File: src/rtl/auto_corner_detector.sv
// Purpose : raster-scans the frame buffer and reports the four extreme marker pixels as quad corners.
// Latency : done pulses at W*H+2 cycles after start acceptance (subsampled build: ceil(W/2)*ceil(H/2)+2).
// Backpressure: none; the frame buffer read port must return data exactly one cycle after pixel_addr.
//
// Ports:
//   clk, rst_n          clock, asynchronous active-low reset
//   start, threshold    one-cycle scan request (IDLE only); threshold latched on acceptance
//   pixel_addr          frame buffer read address (y*WIDTH+x), holds outside SCAN
//   pixel_data          read data, valid one cycle after pixel_addr
//   busy, done, found   scan in progress / one-cycle completion pulse / marker seen in last scan
//   corner_x, corner_y  packed {BL,BR,TR,TL}, TL in the LSBs
//
// Build option: define AUTO_CORNER_SUBSAMPLE_EN to scan only even columns and even rows.
module auto_corner_detector #(
    parameter int WIDTH      = 640,
    parameter int HEIGHT     = 480,
    parameter int X_BITS     = 10,
    parameter int Y_BITS     = 9,
    parameter int PIXEL_BITS = 8,
    parameter int ADDR_BITS  = 19
) (
    input  logic                    clk,
    input  logic                    rst_n,
    input  logic                    start,
    input  logic [PIXEL_BITS-1:0]   threshold,
    output logic [ADDR_BITS-1:0]    pixel_addr,
    input  logic [PIXEL_BITS-1:0]   pixel_data,
    output logic                    busy,
    output logic                    done,
    output logic                    found,
    output logic [4*X_BITS-1:0]     corner_x,
    output logic [4*Y_BITS-1:0]     corner_y
);

    localparam int S_BITS = ((X_BITS > Y_BITS) ? X_BITS : Y_BITS) + 2;

    localparam logic [1:0] ST_IDLE  = 2'd0;
    localparam logic [1:0] ST_SCAN  = 2'd1;
    localparam logic [1:0] ST_FLUSH = 2'd2;
    localparam logic [1:0] ST_DONE  = 2'd3;

`ifdef AUTO_CORNER_SUBSAMPLE_EN
    // Even columns/rows only; the row jump lands on the start of the next even row.
    localparam int X_STEP   = 2;
    localparam int X_LAST   = ((WIDTH - 1) / 2) * 2;
    localparam int Y_LAST   = ((HEIGHT - 1) / 2) * 2;
    localparam int ROW_STEP = 2 * WIDTH - X_LAST;
`else
    localparam int X_STEP   = 1;
    localparam int X_LAST   = WIDTH - 1;
    localparam int Y_LAST   = HEIGHT - 1;
    localparam int ROW_STEP = 1;
`endif

    localparam logic [X_BITS-1:0] X_ZERO   = '0;
    localparam logic [Y_BITS-1:0] Y_ZERO   = '0;
    localparam logic [X_BITS-1:0] X_MAXV   = X_BITS'(WIDTH - 1);
    localparam logic [Y_BITS-1:0] Y_MAXV   = Y_BITS'(HEIGHT - 1);
    localparam logic [X_BITS-1:0] X_LASTV  = X_BITS'(X_LAST);
    localparam logic [Y_BITS-1:0] Y_LASTV  = Y_BITS'(Y_LAST);

    // Corners reported when no marker is seen: {BL,BR,TR,TL}.
    localparam logic [3:0][X_BITS-1:0] FB_X = {X_ZERO, X_MAXV, X_MAXV, X_ZERO};
    localparam logic [3:0][Y_BITS-1:0] FB_Y = {Y_MAXV, Y_MAXV, Y_ZERO, Y_ZERO};

    logic [1:0]                 state;
    logic [PIXEL_BITS-1:0]      thr_q;
    logic [X_BITS-1:0]          x_cnt;
    logic [Y_BITS-1:0]          y_cnt;
    logic                       vld_d;
    logic [X_BITS-1:0]          x_d;
    logic [Y_BITS-1:0]          y_d;
    logic                       wfound;
    logic [3:0][X_BITS-1:0]     wx;
    logic [3:0][Y_BITS-1:0]     wy;

    logic                       hit;
    logic                       upd_found;
    logic [3:0][X_BITS-1:0]     upd_x;
    logic [3:0][Y_BITS-1:0]     upd_y;
    logic                       last_px;
    logic                       last_col;

    // Corner index: 0=TL (minimise), 1=TR, 2=BR, 3=BL (maximise).
    function automatic logic [S_BITS-1:0] score(input logic [1:0] k,
                                                input logic [X_BITS-1:0] x,
                                                input logic [Y_BITS-1:0] y);
        logic [S_BITS-1:0] sx;
        logic [S_BITS-1:0] sy;
        sx = S_BITS'(x);
        sy = S_BITS'(y);
        case (k)
            2'd0, 2'd2: score = sx + sy;
            2'd1:       score = sx + S_BITS'(HEIGHT - 1) - sy;
            default:    score = S_BITS'(WIDTH - 1) - sx + sy;
        endcase
    endfunction

    // Strict compare: an equal score never displaces the earlier raster pixel.
    function automatic logic better(input logic [1:0] k,
                                    input logic [X_BITS-1:0] xn, input logic [Y_BITS-1:0] yn,
                                    input logic [X_BITS-1:0] xo, input logic [Y_BITS-1:0] yo);
        if (k == 2'd0) better = score(k, xn, yn) < score(k, xo, yo);
        else           better = score(k, xn, yn) > score(k, xo, yo);
    endfunction

    assign hit      = vld_d && (pixel_data >= thr_q);
    assign last_col = (x_cnt == X_LASTV);
    assign last_px  = last_col && (y_cnt == Y_LASTV);
    assign busy     = (state != ST_IDLE);
    assign done     = (state == ST_DONE);

    always_comb begin
        upd_found = wfound;
        upd_x     = wx;
        upd_y     = wy;
        if (hit) begin
            upd_found = 1'b1;
            for (int k = 0; k < 4; k++) begin
                // First marker seeds every corner regardless of score.
                if (!wfound || better(2'(k), x_d, y_d, wx[k], wy[k])) begin
                    upd_x[k] = x_d;
                    upd_y[k] = y_d;
                end
            end
        end
    end

    always_ff @(posedge clk or negedge rst_n) begin
        if (!rst_n) begin
            state      <= ST_IDLE;
            thr_q      <= '0;
            x_cnt      <= '0;
            y_cnt      <= '0;
            pixel_addr <= '0;
            vld_d      <= 1'b0;
            x_d        <= '0;
            y_d        <= '0;
            wfound     <= 1'b0;
            wx         <= '0;
            wy         <= '0;
            found      <= 1'b0;
            corner_x   <= '0;
            corner_y   <= '0;
        end else begin
            // Coordinate travels alongside the registered read.
            vld_d <= (state == ST_SCAN);
            x_d   <= x_cnt;
            y_d   <= y_cnt;
            case (state)
                ST_IDLE: begin
                    if (start) begin
                        thr_q      <= threshold;
                        x_cnt      <= '0;
                        y_cnt      <= '0;
                        pixel_addr <= '0;
                        wfound     <= 1'b0;
                        // Seeding with the fallback corners makes the no-marker result fall out naturally.
                        wx         <= FB_X;
                        wy         <= FB_Y;
                        state      <= ST_SCAN;
                    end
                end
                ST_SCAN: begin
                    wfound <= upd_found;
                    wx     <= upd_x;
                    wy     <= upd_y;
                    if (last_px) begin
                        state <= ST_FLUSH;
                    end else if (last_col) begin
                        x_cnt      <= '0;
                        y_cnt      <= y_cnt + Y_BITS'(X_STEP);
                        pixel_addr <= pixel_addr + ADDR_BITS'(ROW_STEP);
                    end else begin
                        x_cnt      <= x_cnt + X_BITS'(X_STEP);
                        pixel_addr <= pixel_addr + ADDR_BITS'(X_STEP);
                    end
                end
                ST_FLUSH: begin
                    // Publish including the final pixel so results are valid alongside done.
                    wfound   <= upd_found;
                    wx       <= upd_x;
                    wy       <= upd_y;
                    found    <= upd_found;
                    corner_x <= upd_x;
                    corner_y <= upd_y;
                    state    <= ST_DONE;
                end
                default: begin
                    state <= ST_IDLE;
                end
            endcase
        end
    end

endmodule

File: config.mk
export PLATFORM = ihp-sg13g2
export DESIGN_NAME = auto_corner_detector
export DESIGN_NICKNAME = d
export VERILOG_FILES = /design/src/rtl/auto_corner_detector.sv
export SDC_FILE = /design/constraint.sdc
export NUM_CORES = 1
export LEC_CHECK = 0
export BUFFER_PORTS_ARGS = -buffer_cell sg13g2_buf_2
export CAP_MARGIN = 30
export CORE_AREA = 25 25 262 289
export DETAILED_ROUTE_END_ITERATION = 8
export DIE_AREA = 0 0 287 314
export PLACE_DENSITY = 0.68
export SETUP_SLACK_MARGIN = 0.05
export SLEW_MARGIN = 10
export SYNTH_ARGS = -nofsm -noshare
export SYNTH_HDL_FRONTEND = slang
export SYNTH_SLANG_ARGS = --single-unit
export TNS_END_PERCENT = 10
File: constraint.sdc
create_clock -name clk -period 5.5 [get_ports clk]
set_input_delay 0.825 -clock clk [delete_from_list [all_inputs] [get_ports clk]]
set_output_delay 0.825 -clock clk [all_outputs]
set_load 0.01 [all_outputs]
File: ihp-sg13g2_excerpts/config.mk
# Excerpt of ihp-sg13g2/config.mk
# A value set with ?= is a default, which the design's own settings replace.
export DONT_USE_CELLS += \
sg13g2_lgcp_1 \
sg13g2_sighold \
sg13g2_slgcp_1 \
sg13g2_dfrbp_2
export CORE_MARGIN ?= 17.5
export PLACE_DENSITY ?= 0.65
export MIN_ROUTING_LAYER    ?= Metal2
export MAX_ROUTING_LAYER    ?= Metal5
File: ihp-sg13g2_excerpts/tech.lef
# Excerpt of ihp-sg13g2/lef/sg13g2_tech.lef
LAYER Metal2
  TYPE ROUTING ;
  DIRECTION VERTICAL ;
  PITCH 0.48 ;
  WIDTH 0.20 ;
END Metal2
LAYER Metal3
  TYPE ROUTING ;
  DIRECTION HORIZONTAL ;
  PITCH 0.42 ;
  WIDTH 0.20 ;
END Metal3
LAYER Metal4
  TYPE ROUTING ;
  DIRECTION VERTICAL ;
  PITCH 0.48 ;
  WIDTH 0.20 ;
END Metal4
LAYER Metal5
  TYPE ROUTING ;
  DIRECTION HORIZONTAL ;
  PITCH 0.42 ;
  WIDTH 0.20 ;
END Metal5
# Excerpt of ihp-sg13g2/lef/sg13g2_stdcell.lef
SITE CoreSite
  CLASS CORE ;
  SIZE 0.48 BY 3.78 ;
END CoreSite
File: ihp-sg13g2_excerpts/setRC.tcl
# Excerpt of ihp-sg13g2/setRC.tcl
# Resistance in kohm and capacitance in pF, per um of wire. Final timing uses extracted values instead.
set_layer_rc -layer Metal2 -resistance 2.53519E-03 -capacitance 1.69121E-04
set_layer_rc -layer Metal3 -resistance 1.54329E-03 -capacitance 1.82832E-04
set_layer_rc -layer Metal4 -resistance 6.31424E-04 -capacitance 1.66454E-04
set_layer_rc -layer Metal5 -resistance 6.84051E-04 -capacitance 8.57431E-05
set_wire_rc -signal -resistance 2.07259E-03 -capacitance 1.73072E-04
set_wire_rc -clock -resistance 2.48603E-03 -capacitance 1.44812E-04
File: ihp-sg13g2_excerpts/cells.lib
/* An excerpt, not the whole library; the values are those that the flow read. Cells: for some kinds
   of gate, the type with the most total area after synthesis. Some cells of the worst setup path
   after layout are included. Delay tables are given for some arcs of that path, cut to the rows and
   columns near its slews and loads. Of an arc's conditions, only those that set its delay on the
   path are kept. Other cells, attributes and tables are omitted. */
/* ihp-sg13g2/lib/sg13g2_stdcell_typ_1p20V_25C.lib */
library (sg13g2_stdcell_typ_1p20V_25C) {
  delay_model : table_lookup;
  capacitive_load_unit (1,pf);
  leakage_power_unit : "1pW";
  time_unit : "1ns";
  voltage_unit : "1V";
  input_threshold_pct_fall : 50;
  input_threshold_pct_rise : 50;
  nom_temperature : 25;
  nom_voltage : 1.2;
  output_threshold_pct_fall : 50;
  output_threshold_pct_rise : 50;
  slew_lower_threshold_pct_fall : 20;
  slew_lower_threshold_pct_rise : 20;
  slew_upper_threshold_pct_fall : 80;
  slew_upper_threshold_pct_rise : 80;
  operating_conditions (sg13g2_stdcell_typ_1p20V_25C) {
    process : 1;
    temperature : 25;
    voltage : 1.2;
  }
  lu_table_template (TIMING_DELAY_7x7ds1) {
    variable_1 : input_net_transition;
    variable_2 : total_output_net_capacitance;
  }
  cell (sg13g2_a22oi_1) {
    area : 10.8486;
    pin (Y) {
      direction : "output";
      function : "!((A1*A2)+(B1*B2))";
      max_capacitance : 0.3;
      timing () {
        related_pin : "A2";
        timing_sense : negative_unate;
        timing_type : combinational;
        when : "(A1 * B1)";
        cell_rise (TIMING_DELAY_7x7ds1) {
          index_1 ("0.0186, 0.0966");
          index_2 ("0.001, 0.0234");
          values ( \
            "0.0613914, 0.19217", \
            "0.0914372, 0.225951" \
          );
        }
      }
    }
    pin (A1) {
      direction : "input";
      capacitance : 0.00310361;
      rise_capacitance : 0.00308057;
      fall_capacitance : 0.00312665;
    }
    pin (A2) {
      direction : "input";
      capacitance : 0.00309569;
      rise_capacitance : 0.00314706;
      fall_capacitance : 0.00304433;
    }
    pin (B1) {
      direction : "input";
      capacitance : 0.00303787;
      rise_capacitance : 0.00317505;
      fall_capacitance : 0.0029007;
    }
    pin (B2) {
      direction : "input";
      capacitance : 0.00301539;
      rise_capacitance : 0.00307879;
      fall_capacitance : 0.002952;
    }
  }
  cell (sg13g2_dfrbpq_1) {
    area : 48.9888;
    cell_leakage_power : 510.516;
    pin (Q) {
      direction : "output";
      function : "IQ";
      max_capacitance : 0.3;
    }
    pin (CLK) {
      direction : "input";
      capacitance : 0.00276968;
      rise_capacitance : 0.00296935;
      fall_capacitance : 0.00253673;
    }
    pin (D) {
      direction : "input";
      capacitance : 0.00141962;
      rise_capacitance : 0.00140953;
      fall_capacitance : 0.00142972;
    }
    pin (RESET_B) {
      direction : "input";
      capacitance : 0.00508666;
      rise_capacitance : 0.00509659;
      fall_capacitance : 0.00507838;
    }
    ff (IQ,IQN) {
      clear : "RESET_B'";
      clocked_on : "CLK";
      next_state : "D";
    }
  }
  cell (sg13g2_mux2_1) {
    area : 18.144;
    cell_leakage_power : 246.339;
    pin (X) {
      direction : "output";
      function : "(!S*A0)+(S*A1)";
      max_capacitance : 0.3;
    }
    pin (A0) {
      direction : "input";
      capacitance : 0.00278055;
      rise_capacitance : 0.00282301;
      fall_capacitance : 0.00273808;
    }
    pin (A1) {
      direction : "input";
      capacitance : 0.00288461;
      rise_capacitance : 0.0029269;
      fall_capacitance : 0.00284232;
    }
    pin (S) {
      direction : "input";
      capacitance : 0.00505031;
      rise_capacitance : 0.00509659;
      fall_capacitance : 0.00500403;
    }
  }
  cell (sg13g2_nand2_1) {
    area : 7.2576;
    cell_leakage_power : 81.2456;
    pin (Y) {
      direction : "output";
      function : "!(A*B)";
      max_capacitance : 0.3;
    }
    pin (A) {
      direction : "input";
      capacitance : 0.00288593;
      rise_capacitance : 0.00292764;
      fall_capacitance : 0.00284422;
    }
    pin (B) {
      direction : "input";
      capacitance : 0.00297812;
      rise_capacitance : 0.00309603;
      fall_capacitance : 0.0028602;
    }
  }
  cell (sg13g2_nand2b_1) {
    area : 9.072;
    pin (Y) {
      direction : "output";
      function : "!(!A_N*B)";
      max_capacitance : 0.3;
      timing () {
        related_pin : "B";
        timing_sense : negative_unate;
        timing_type : combinational;
        cell_fall (TIMING_DELAY_7x7ds1) {
          index_1 ("0.0966, 0.174");
          index_2 ("0.001, 0.0234, 0.039");
          values ( \
            "0.0611691, 0.167966, 0.232847", \
            "0.0754259, 0.198831, 0.266945" \
          );
        }
      }
    }
    pin (A_N) {
      direction : "input";
      capacitance : 0.00224218;
      rise_capacitance : 0.0022721;
      fall_capacitance : 0.00221226;
    }
    pin (B) {
      direction : "input";
      capacitance : 0.00302537;
      rise_capacitance : 0.00314371;
      fall_capacitance : 0.00290704;
    }
  }
  cell (sg13g2_nor2_1) {
    area : 7.2576;
    cell_leakage_power : 82.9235;
    pin (Y) {
      direction : "output";
      function : "!(A+B)";
      max_capacitance : 0.3;
    }
    pin (A) {
      direction : "input";
      capacitance : 0.00304068;
      rise_capacitance : 0.00301218;
      fall_capacitance : 0.00306918;
    }
    pin (B) {
      direction : "input";
      capacitance : 0.00291906;
      rise_capacitance : 0.00299277;
      fall_capacitance : 0.00284534;
    }
  }
  cell (sg13g2_o21ai_1) {
    area : 9.072;
    cell_leakage_power : 126.64;
    pin (Y) {
      direction : "output";
      function : "!((A1+A2)*B1)";
      max_capacitance : 0.3;
      timing () {
        related_pin : "A2";
        timing_sense : negative_unate;
        timing_type : combinational;
        cell_fall (TIMING_DELAY_7x7ds1) {
          index_1 ("0.3294, 0.6408, 1.263");
          index_2 ("0.001, 0.0234, 0.039");
          values ( \
            "0.0903018, 0.244209, 0.320506", \
            "0.105905, 0.314431, 0.408094", \
            "0.119384, 0.412472, 0.536391" \
          );
        }
      }
    }
    pin (A1) {
      direction : "input";
      capacitance : 0.00337155;
      rise_capacitance : 0.00346418;
      fall_capacitance : 0.00327892;
    }
    pin (A2) {
      direction : "input";
      capacitance : 0.0033406;
      rise_capacitance : 0.00352754;
      fall_capacitance : 0.00315366;
    }
    pin (B1) {
      direction : "input";
      capacitance : 0.00320963;
      rise_capacitance : 0.00329962;
      fall_capacitance : 0.00311964;
    }
  }
  cell (sg13g2_or3_1) {
    area : 12.7008;
    pin (X) {
      direction : "output";
      function : "(A+B+C)";
      max_capacitance : 0.3;
      timing () {
        related_pin : "C";
        timing_sense : positive_unate;
        timing_type : combinational;
        cell_fall (TIMING_DELAY_7x7ds1) {
          index_1 ("0.0186, 0.0966");
          index_2 ("0.001, 0.0234");
          values ( \
            "0.11264, 0.18736", \
            "0.141305, 0.216676" \
          );
        }
      }
    }
    pin (A) {
      direction : "input";
      capacitance : 0.00259423;
      rise_capacitance : 0.00260481;
      fall_capacitance : 0.00258366;
    }
    pin (B) {
      direction : "input";
      capacitance : 0.00252763;
      rise_capacitance : 0.00256438;
      fall_capacitance : 0.00249088;
    }
    pin (C) {
      direction : "input";
      capacitance : 0.00240308;
      rise_capacitance : 0.00249939;
      fall_capacitance : 0.00230678;
    }
  }
}
Word-level counts from Yosys, hierarchy flattened --
Cells that the tools add are included.
Storage, ports and cells: register bits after elaboration 222, input bits 19, word-level logic and storage cells 96
Cells by class: $add $sub $neg 14, $lt $le $gt $ge 5, equality and inequality tests 9, multiplexer cells 31, reductions and logical operators 17
Operators by type and width (count):
- 40-bit 2-to-1 mux | 2
- 40-bit one-hot mux with 2 select lines | 1
- 36-bit 2-to-1 mux | 2
- 36-bit one-hot mux with 2 select lines | 1
- 10-bit 2-to-1 mux | 7
- 9-bit 2-to-1 mux | 7
- 19-bit 2-to-1 mux | 2
- 19-bit one-hot mux with 2 select lines | 1
- 10-bit by 9-bit adder with 11-bit output | 3
- 11-bit by 10-bit adder with 12-bit output | 2
- 12-bit > comparator | 2
- 11-bit by 9-bit subtractor with 12-bit output | 2
- 10-bit by 9-bit adder with 11-bit output (second input constant) | 2
- 10-bit by 10-bit subtractor with 11-bit output (first input constant) | 2
- 10-bit one-hot mux with 2 select lines | 1
- 19-bit by 1-bit adder with 19-bit output (second input constant) | 1
- 9-bit one-hot mux with 2 select lines | 1
- 12-bit by 11-bit less-than comparator with 1-bit output | 1
- 11-bit > comparator | 1
- 10-bit by 1-bit adder with 10-bit output (second input constant) | 1
- 10-bit equality test (second input constant) | 1
- 9-bit by 1-bit adder with 9-bit output (second input constant) | 1
- 9-bit equality test (second input constant) | 1
- 8-bit >= comparator | 1
- other kinds (16) | 30

Longest topological paths before layout --
depth in word-level cells 7, gate-level depth with buffers 19

Worst setup path before layout --
No wires, ideal clock.
kind in2reg, start input pixel_data[0], end register wx[18] (netlist bit), setup time 129 ps, arrival 2290 ps, required time 5371 ps, slack 3081 ps, cell stages on the path 15, path buffers 3, path through nand2b_1 nand2_1 a221oi_1 a221oi_1 a221oi_1 o21ai_1 a221oi_1 a21oi_1 buf_1 nor4_1 a221oi_1 buf_8 buf_8 mux2_1 nor3_1
Between the ends: longest elaborated chain between the ends 4
RTL lines:
- start: declaration | line 27 | input logic [PIXEL_BITS-1:0] pixel_data,
- 8-bit >= comparator | line 107 | assign hit = vld_d && (pixel_data >= thr_q);
- 1-bit logical AND | line 107
- 40-bit 2-to-1 mux | line 117 | if (hit) begin
- 40-bit one-hot mux with 2 select lines | line 150 | case (state)
- end signal: assignment | line 166 | wx <= upd_x;
- end signal: assignment | line 182 | wx <= upd_x;
- end: declaration | line 74 | logic [3:0][X_BITS-1:0] wx;
No other way between the ends. A chain may end at the register's enable or synchronous reset.

Final worst setup path --
start register x_d[0], end register corner_y[17]
Between the ends: longest elaborated chain between the ends 6
RTL lines:
- start: declaration | line 71 | logic [X_BITS-1:0] x_d;
- start signal: assignment | line 148 | x_d <= x_cnt;
- 10-bit by 9-bit adder with 11-bit output | line 94 | 2'd1: score = sx + S_BITS'(HEIGHT - 1) - sy;
- 11-bit by 9-bit subtractor with 12-bit output | line 94
- 12-bit > comparator | line 104 | else better = score(k, xn, yn) > score(k, xo, yo);
- 1-bit logical OR | line 121 | if (!wfound || better(2'(k), x_d, y_d, wx[k], wy[k])) begin
- 9-bit 2-to-1 mux | line 121
- 36-bit 2-to-1 mux | line 117
- end signal: assignment | line 186 | corner_y <= upd_y;
- end: declaration | line 32 | output logic [4*Y_BITS-1:0] corner_y
No other way between the ends.

The excerpt's cells in the synthesized netlist --
Instances and area:
- dfrbpq_1 | count 222, area of all instances 10875.5 um^2
- o21ai_1 | count 192, area of all instances 1741.8 um^2
- mux2_1 | count 94, area of all instances 1705.5 um^2
- nor2_1 | count 230, area of all instances 1669.2 um^2
- nand2_1 | count 171, area of all instances 1241.0 um^2
- a22oi_1 | count 49, area of all instances 531.6 um^2
- nand2b_1 | count 53, area of all instances 480.8 um^2
- or3_1 | count 33, area of all instances 419.1 um^2
- other types (31) | count 1115, area of all instances 11833.5 um^2
- all cells | count 2159, area of all instances 30498.2 um^2

Cell delays on the worst setup path of the routed design --
Extracted parasitics: loads include the wires, and delays are computed at the effective capacitance, not at the whole load.
Launch: kind reg2reg, launch clock arrival 0.3076 ns
Arc by arc:
- dfrbpq_1 | arc CLK -> Q, transitions rise -> rise, input wire delay 0.0000 ns, input transition 0.0298 ns, fanout 7, load 0.0328 pF, arc delay 0.2527 ns
- nand2b_1 | arc B -> Y, transitions rise -> fall, input wire delay 0.0004 ns, input transition 0.1384 ns, fanout 5, load 0.0298 pF, arc delay 0.2119 ns
- a221oi_1 | arc B2 -> Y, transitions fall -> rise, input wire delay 0.0003 ns, input transition 0.1851 ns, fanout 5, load 0.0255 pF, arc delay 0.3867 ns
- o21ai_1 | arc A2 -> Y, transitions rise -> fall, input wire delay 0.0004 ns, input transition 0.3736 ns, fanout 3, load 0.0118 pF, arc delay 0.1705 ns
- nand3_1 | arc B -> Y, transitions fall -> rise, input wire delay 0.0001 ns, input transition 0.1215 ns, fanout 3, load 0.0192 pF, arc delay 0.1314 ns
- buf_1 | arc A -> X, transitions rise -> rise, input wire delay 0.0003 ns, input transition 0.1077 ns, fanout 8, load 0.0402 pF, arc delay 0.1990 ns
- xor2_1 | arc B -> X, transitions rise -> rise, input wire delay 0.0007 ns, input transition 0.1691 ns, fanout 4, load 0.0182 pF, arc delay 0.2264 ns
- a21oi_2 | arc A1 -> Y, transitions rise -> fall, input wire delay 0.0002 ns, input transition 0.1983 ns, fanout 2, load 0.0078 pF, arc delay 0.1047 ns
- or3_1 | arc C -> X, transitions fall -> fall, input wire delay 0.0000 ns, input transition 0.0705 ns, fanout 1, load 0.0056 pF, arc delay 0.1470 ns
- a22oi_1 | arc A2 -> Y, transitions fall -> rise, input wire delay 0.0001 ns, input transition 0.0415 ns, fanout 1, load 0.0053 pF, arc delay 0.0956 ns
- and3_1 | arc B -> X, transitions rise -> rise, input wire delay 0.0000 ns, input transition 0.0830 ns, fanout 2, load 0.0089 pF, arc delay 0.1511 ns
- a221oi_1 | arc B1 -> Y, transitions rise -> fall, input wire delay 0.0001 ns, input transition 0.0535 ns, fanout 1, load 0.0045 pF, arc delay 0.0752 ns
- a221oi_1 | arc A2 -> Y, transitions fall -> rise, input wire delay 0.0000 ns, input transition 0.0924 ns, fanout 5, load 0.0251 pF, arc delay 0.3630 ns
- buf_1 | arc A -> X, transitions rise -> rise, input wire delay 0.0006 ns, input transition 0.3661 ns, fanout 7, load 0.0306 pF, arc delay 0.2280 ns
- buf_1 | arc A -> X, transitions rise -> rise, input wire delay 0.0004 ns, input transition 0.1322 ns, fanout 8, load 0.0413 pF, arc delay 0.2088 ns
- buf_1 | arc A -> X, transitions rise -> rise, input wire delay 0.0005 ns, input transition 0.1734 ns, fanout 5, load 0.0178 pF, arc delay 0.1539 ns
- buf_1 | arc A -> X, transitions rise -> rise, input wire delay 0.0002 ns, input transition 0.0824 ns, fanout 7, load 0.0367 pF, arc delay 0.1801 ns
- mux2_1 | arc S -> X, transitions rise -> fall, input wire delay 0.0002 ns, input transition 0.1550 ns, fanout 1, load 0.0083 pF, arc delay 0.2096 ns
- a21oi_1 | arc A2 -> Y, transitions fall -> rise, input wire delay 0.0001 ns, input transition 0.0532 ns, fanout 1, load 0.0022 pF, arc delay 0.0744 ns
At the end point: arrival 3.8822 ns, required time 5.6852 ns, slack 1.8030 ns

==> results <==
- After global routing the overflow that remains totals 0.
- The number of storage elements in the synthesis netlist is between 200 and 250.
- The core area is approximately 62,000 um^2.
- The average instance in the mapped netlist occupies between 10 and 15 um^2.
- The post-placement cell count is about 2,200.
- Summed over all layers, the routed wires come to roughly 73,000 um.
- The critical path in this run is classified as register to register.
- The startpoint kind of the worst setup timing path is a register.
- In the final timing run, aggregate negative setup slack is 0 ps.
- Once layout is complete, the cells apart from fillers number between 2,000 and 2,500.
- The buffer depth of the longest clock path is 3.
- Based on the critical path, the design can be clocked at up to 0.2705 GHz.
- Setup slack closes at 1803 ps.
- The number of standard-cell rows in the floorplan is 69.
- The total global routing track utilization is between 10% and 20%.
- During tapcell insertion the tool placed 0 well taps.
- In the final layout, the multi-input gates occupy about 16,000 um^2.
- The design draws 0.009280 W.
- The run finished with clean final reports.
- STA classifies the critical path endpoint as a register.
- The top cell type by area accounts for approximately 36% of the synthesized area.
- The min-delay analysis places its worst path in the category register to register.
- Once the floorplan was initialized, standard cells occupied between 40% and 50% of the core.
- The initial antenna violation count is 0.
- Between clock sinks in the finished design, the worst skew comes to around 13 ps.
- Clock tree synthesis inserted a total of 33 buffers.
- The shortest clock period the worst path allows after layout is 3697 ps.
- Once the clock tree was built, the resizer swapped 0 gates to a different size.
- The average via count per standard cell is ~7.2.
- The mapped netlist covers 30,500 um^2.
- The number of cells traversed by the worst hold path is 0.
- For this design the ratio of total power to cell area is a little under 300 nW/um^2.
- The largest area contributor in the netlist is dfrbpq_1.
- For this block, the via count after detailed routing is 16,190.
- The number of max-fanout violations in the final report is 0.
- The critical path goes through nand2b_1 > a221oi_1 > o21ai_1 > nand3_1 > buf_1 > xor2_1 > a21oi_2 > or3_1 > a22oi_1 > and3_1 > a221oi_1 > a221oi_1 > buf_1 > buf_1 > buf_1 > buf_1 > mux2_1 > a21oi_1.
- The critical path runs through a total of 18 cells.
- In the finished design, the share of the clock period the worst path needs comes to 67.22%.
- Dividing the detail-routed wire length by the instance count gives between 30 and 40 um.
- Entering global routing, the biggest net connects 9 pins.
- Once placement finished, the instance area stood at 30,350 um^2.
- The total nets after synthesis is 2,178.
- Clock latency on the worst-skew pair, taken at its later pin, is between 300 and 400 ps.
- The top flip-flop cell by instance count after synthesis is dfrbpq_1.
- The first global-routing pass estimated 109,500 um of wire.
- Among all stages on the critical path, the largest delay is contributed by a221oi_1.
- 0 antenna diodes ended up in the layout.
- Setup repair after global routing left no endpoint under its margin.
- At the end of routability-driven placement, the weighted congestion stood at 0.5276.
- The via count of the first global-routing pass is roughly 15,000.
- The number of instances in the synthesized netlist is roughly 2,200.
- In this run the static leakage power is about 2000 nW.
- Timing analysis after detailed placement gives a worst setup slack of about 1900 ps.
- The fraction of layout cells with a size suffix above 1 is 8.289%.
- Of all nets on the critical path, the largest fanout is 8.
- Setup violations remaining at the end of the flow were counted as 0.
- Leaving out fill and tap cells, the most frequent cells in the layout are 230 x nor2_1, 222 x dfrbpq_1, 212 x buf_1.
- During I/O placement, the number of pins put on the boundary was ~120.
- The count of nets left with antenna violations after detail routing is 0.
- Hold repair after CTS inserted 0 buffers.
- The count of yosys warnings during synthesis is 1.
- The finished cells cover 31,740 um^2.
- After detailed routing, the number of remaining DRC violations is 0.
- The combined flip-flop and latch cell area is ~11,000 um^2.
- Sorting the synthesized cells by area gives the leading types as dfrbpq_1 36%, o21ai_1 5.7%, mux2_1 5.6%.
- The root buffer cell chosen for the clock tree is buf_8.
- The final number of hold-violating endpoints is 0.
- The first-pass iteration count of the detailed router is 7.
- For this run, the post-layout net count is 2,276.
- The stage delay of the slowest cell on the critical path is about 390 ps.
- The detailed placement HPWL is 57,520 um.
- Post-CTS timing repair inserted 0 buffers for setup.
- The die covers 90,120 um^2.
- The number of cells traversed by the worst register-to-register path is 18.
- The overall die height is 314 um.
- The total clock sinks is 222.
- The area growth from synthesis to layout is 4.081%.
- The first routing iteration left about 1,200 violations.
- The clock tree synthesis step divided the H-tree into 2 levels.
- The data required time at the worst endpoint is approximately 5700 ps.
- TritonCTS built the clock tree.
- For this run, the register share of the synthesized area comes to a little over a third.
- The worst endpoint data arrival time is about 3900 ps.
- The critical path buffer and inverter count is 5.
- Headroom to the max-slew limit came out at roughly 75%.
- Measured along the x axis, the die boundary spans ~290 um.
- For the pin with the worst max-slew slack, the measured transition is between 600 and 700 ps.
- Max-cap violations in this run came to 0.
- Port buffering added between 100 and 150 buffers.
- The max-slew violation count is 0.
- The kind of cell with the highest combined delay along the critical path is compound AO/OA/AOI/OAI gates.
- The total of fill cells in the finished design is around 3,600.
- The number of distinct library cell variants in the gate-level netlist after synthesis is 39.
- The cell occurring most often along the worst timing path is buf_1.
- The library cell used most frequently in the layout, excluding fill and tap cells, is nor2_1.
- Clock-pin slew was measured on the worst setup and hold paths at 30 ps.
- IR analysis of the VDD net gives a maximum drop of approximately 8300 uV.
==> metal layers <==
layer / GRT usage [%] / part of all wire, % / wire length [um] / up-vias
Metal1: - / - / - / 7751
Metal2: 25.32 / 46 / 33750 / 7616
Metal3: 16.44 / 45 / 32560 / 809
Metal4: 0.6071 / 9.0 / 6568 / 14
Metal5: 0 / 0.13 / 95 / -
==> where the power goes <==
part           internal (W)  switching (W)  total [W]
registers           0.00306       0.000363    0.00342
logic               0.00194        0.00264    0.00458
clock network      0.000803       0.000474    0.00128
total               0.00580        0.00348    0.00928
==> per-stage QoR <==
| step | utilization (%) | hold slack [ps] |
|---|---|---|
| after floorplan | - | 191.1 |
| after global placement | 49.27 | 209.9 |
| after detailed placement | 49.27 | 217.0 |
| after CTS | 51.54 | 224.7 |
| after global routing | 51.54 | 227.3 |
| final | 51.54 | 223.9 |
==> flip-flops by register name, indices dropped and copies added (netlist names), 2 cells and up <==
name and count:
y_d 9, wx 40, y_cnt 9, corner_y 36
x_d 10, state 2, x_cnt 10, corner_x 40
wy 36, thr_q 8, pixel_addr 19
==> logic make-up after synthesis <==
family / synth area share (%)
simple gates: 26.68
compound gates: 16.41
buf+inv: 10.94
flops: 35.66
xor+xnor: 4.712
mux: 5.592
==> cell type report <==
class,count,area share (%)
Multi-Input combinational cell,1563,51.31
Timing Repair Buffer,328,8.162
Sequential cell,222,34.26
Clock buffer,33,4.372
Clock inverter,1,0.02286
Inverter,109,1.875
==> worst paths after layout <==
check / startpoint / endpoint / slack (ps)
setup / recovery: x_d[0] / corner_y[17] / 1800
hold / removal: x_cnt[8] / x_d[8] / 220
setup reg to reg: x_d[0] / corner_y[17] / 1800
hold reg to reg: x_cnt[8] / x_d[8] / 220
max in group asynchronous: rst_n / corner_y[32] / 3330
min in group asynchronous: rst_n / thr_q[4] / 780
==> cells in the mapped netlist, types with 38 or more instances <==
cell,count
mux2_1,94
nor2b_1,44
a221oi_1,59
nand2_1,171
nand2b_1,53
a21o_1,42
nor3_1,47
xor2_1,38
inv_1,108
o21ai_1,192
a21oi_1,132
nand3_1,78
buf_2,50
dfrbpq_1,222
buf_1,166
nor2_1,230
and2_1,54
a22oi_1,49
xnor2_1,61
Note: power is estimated with default switching activity, not from simulation.
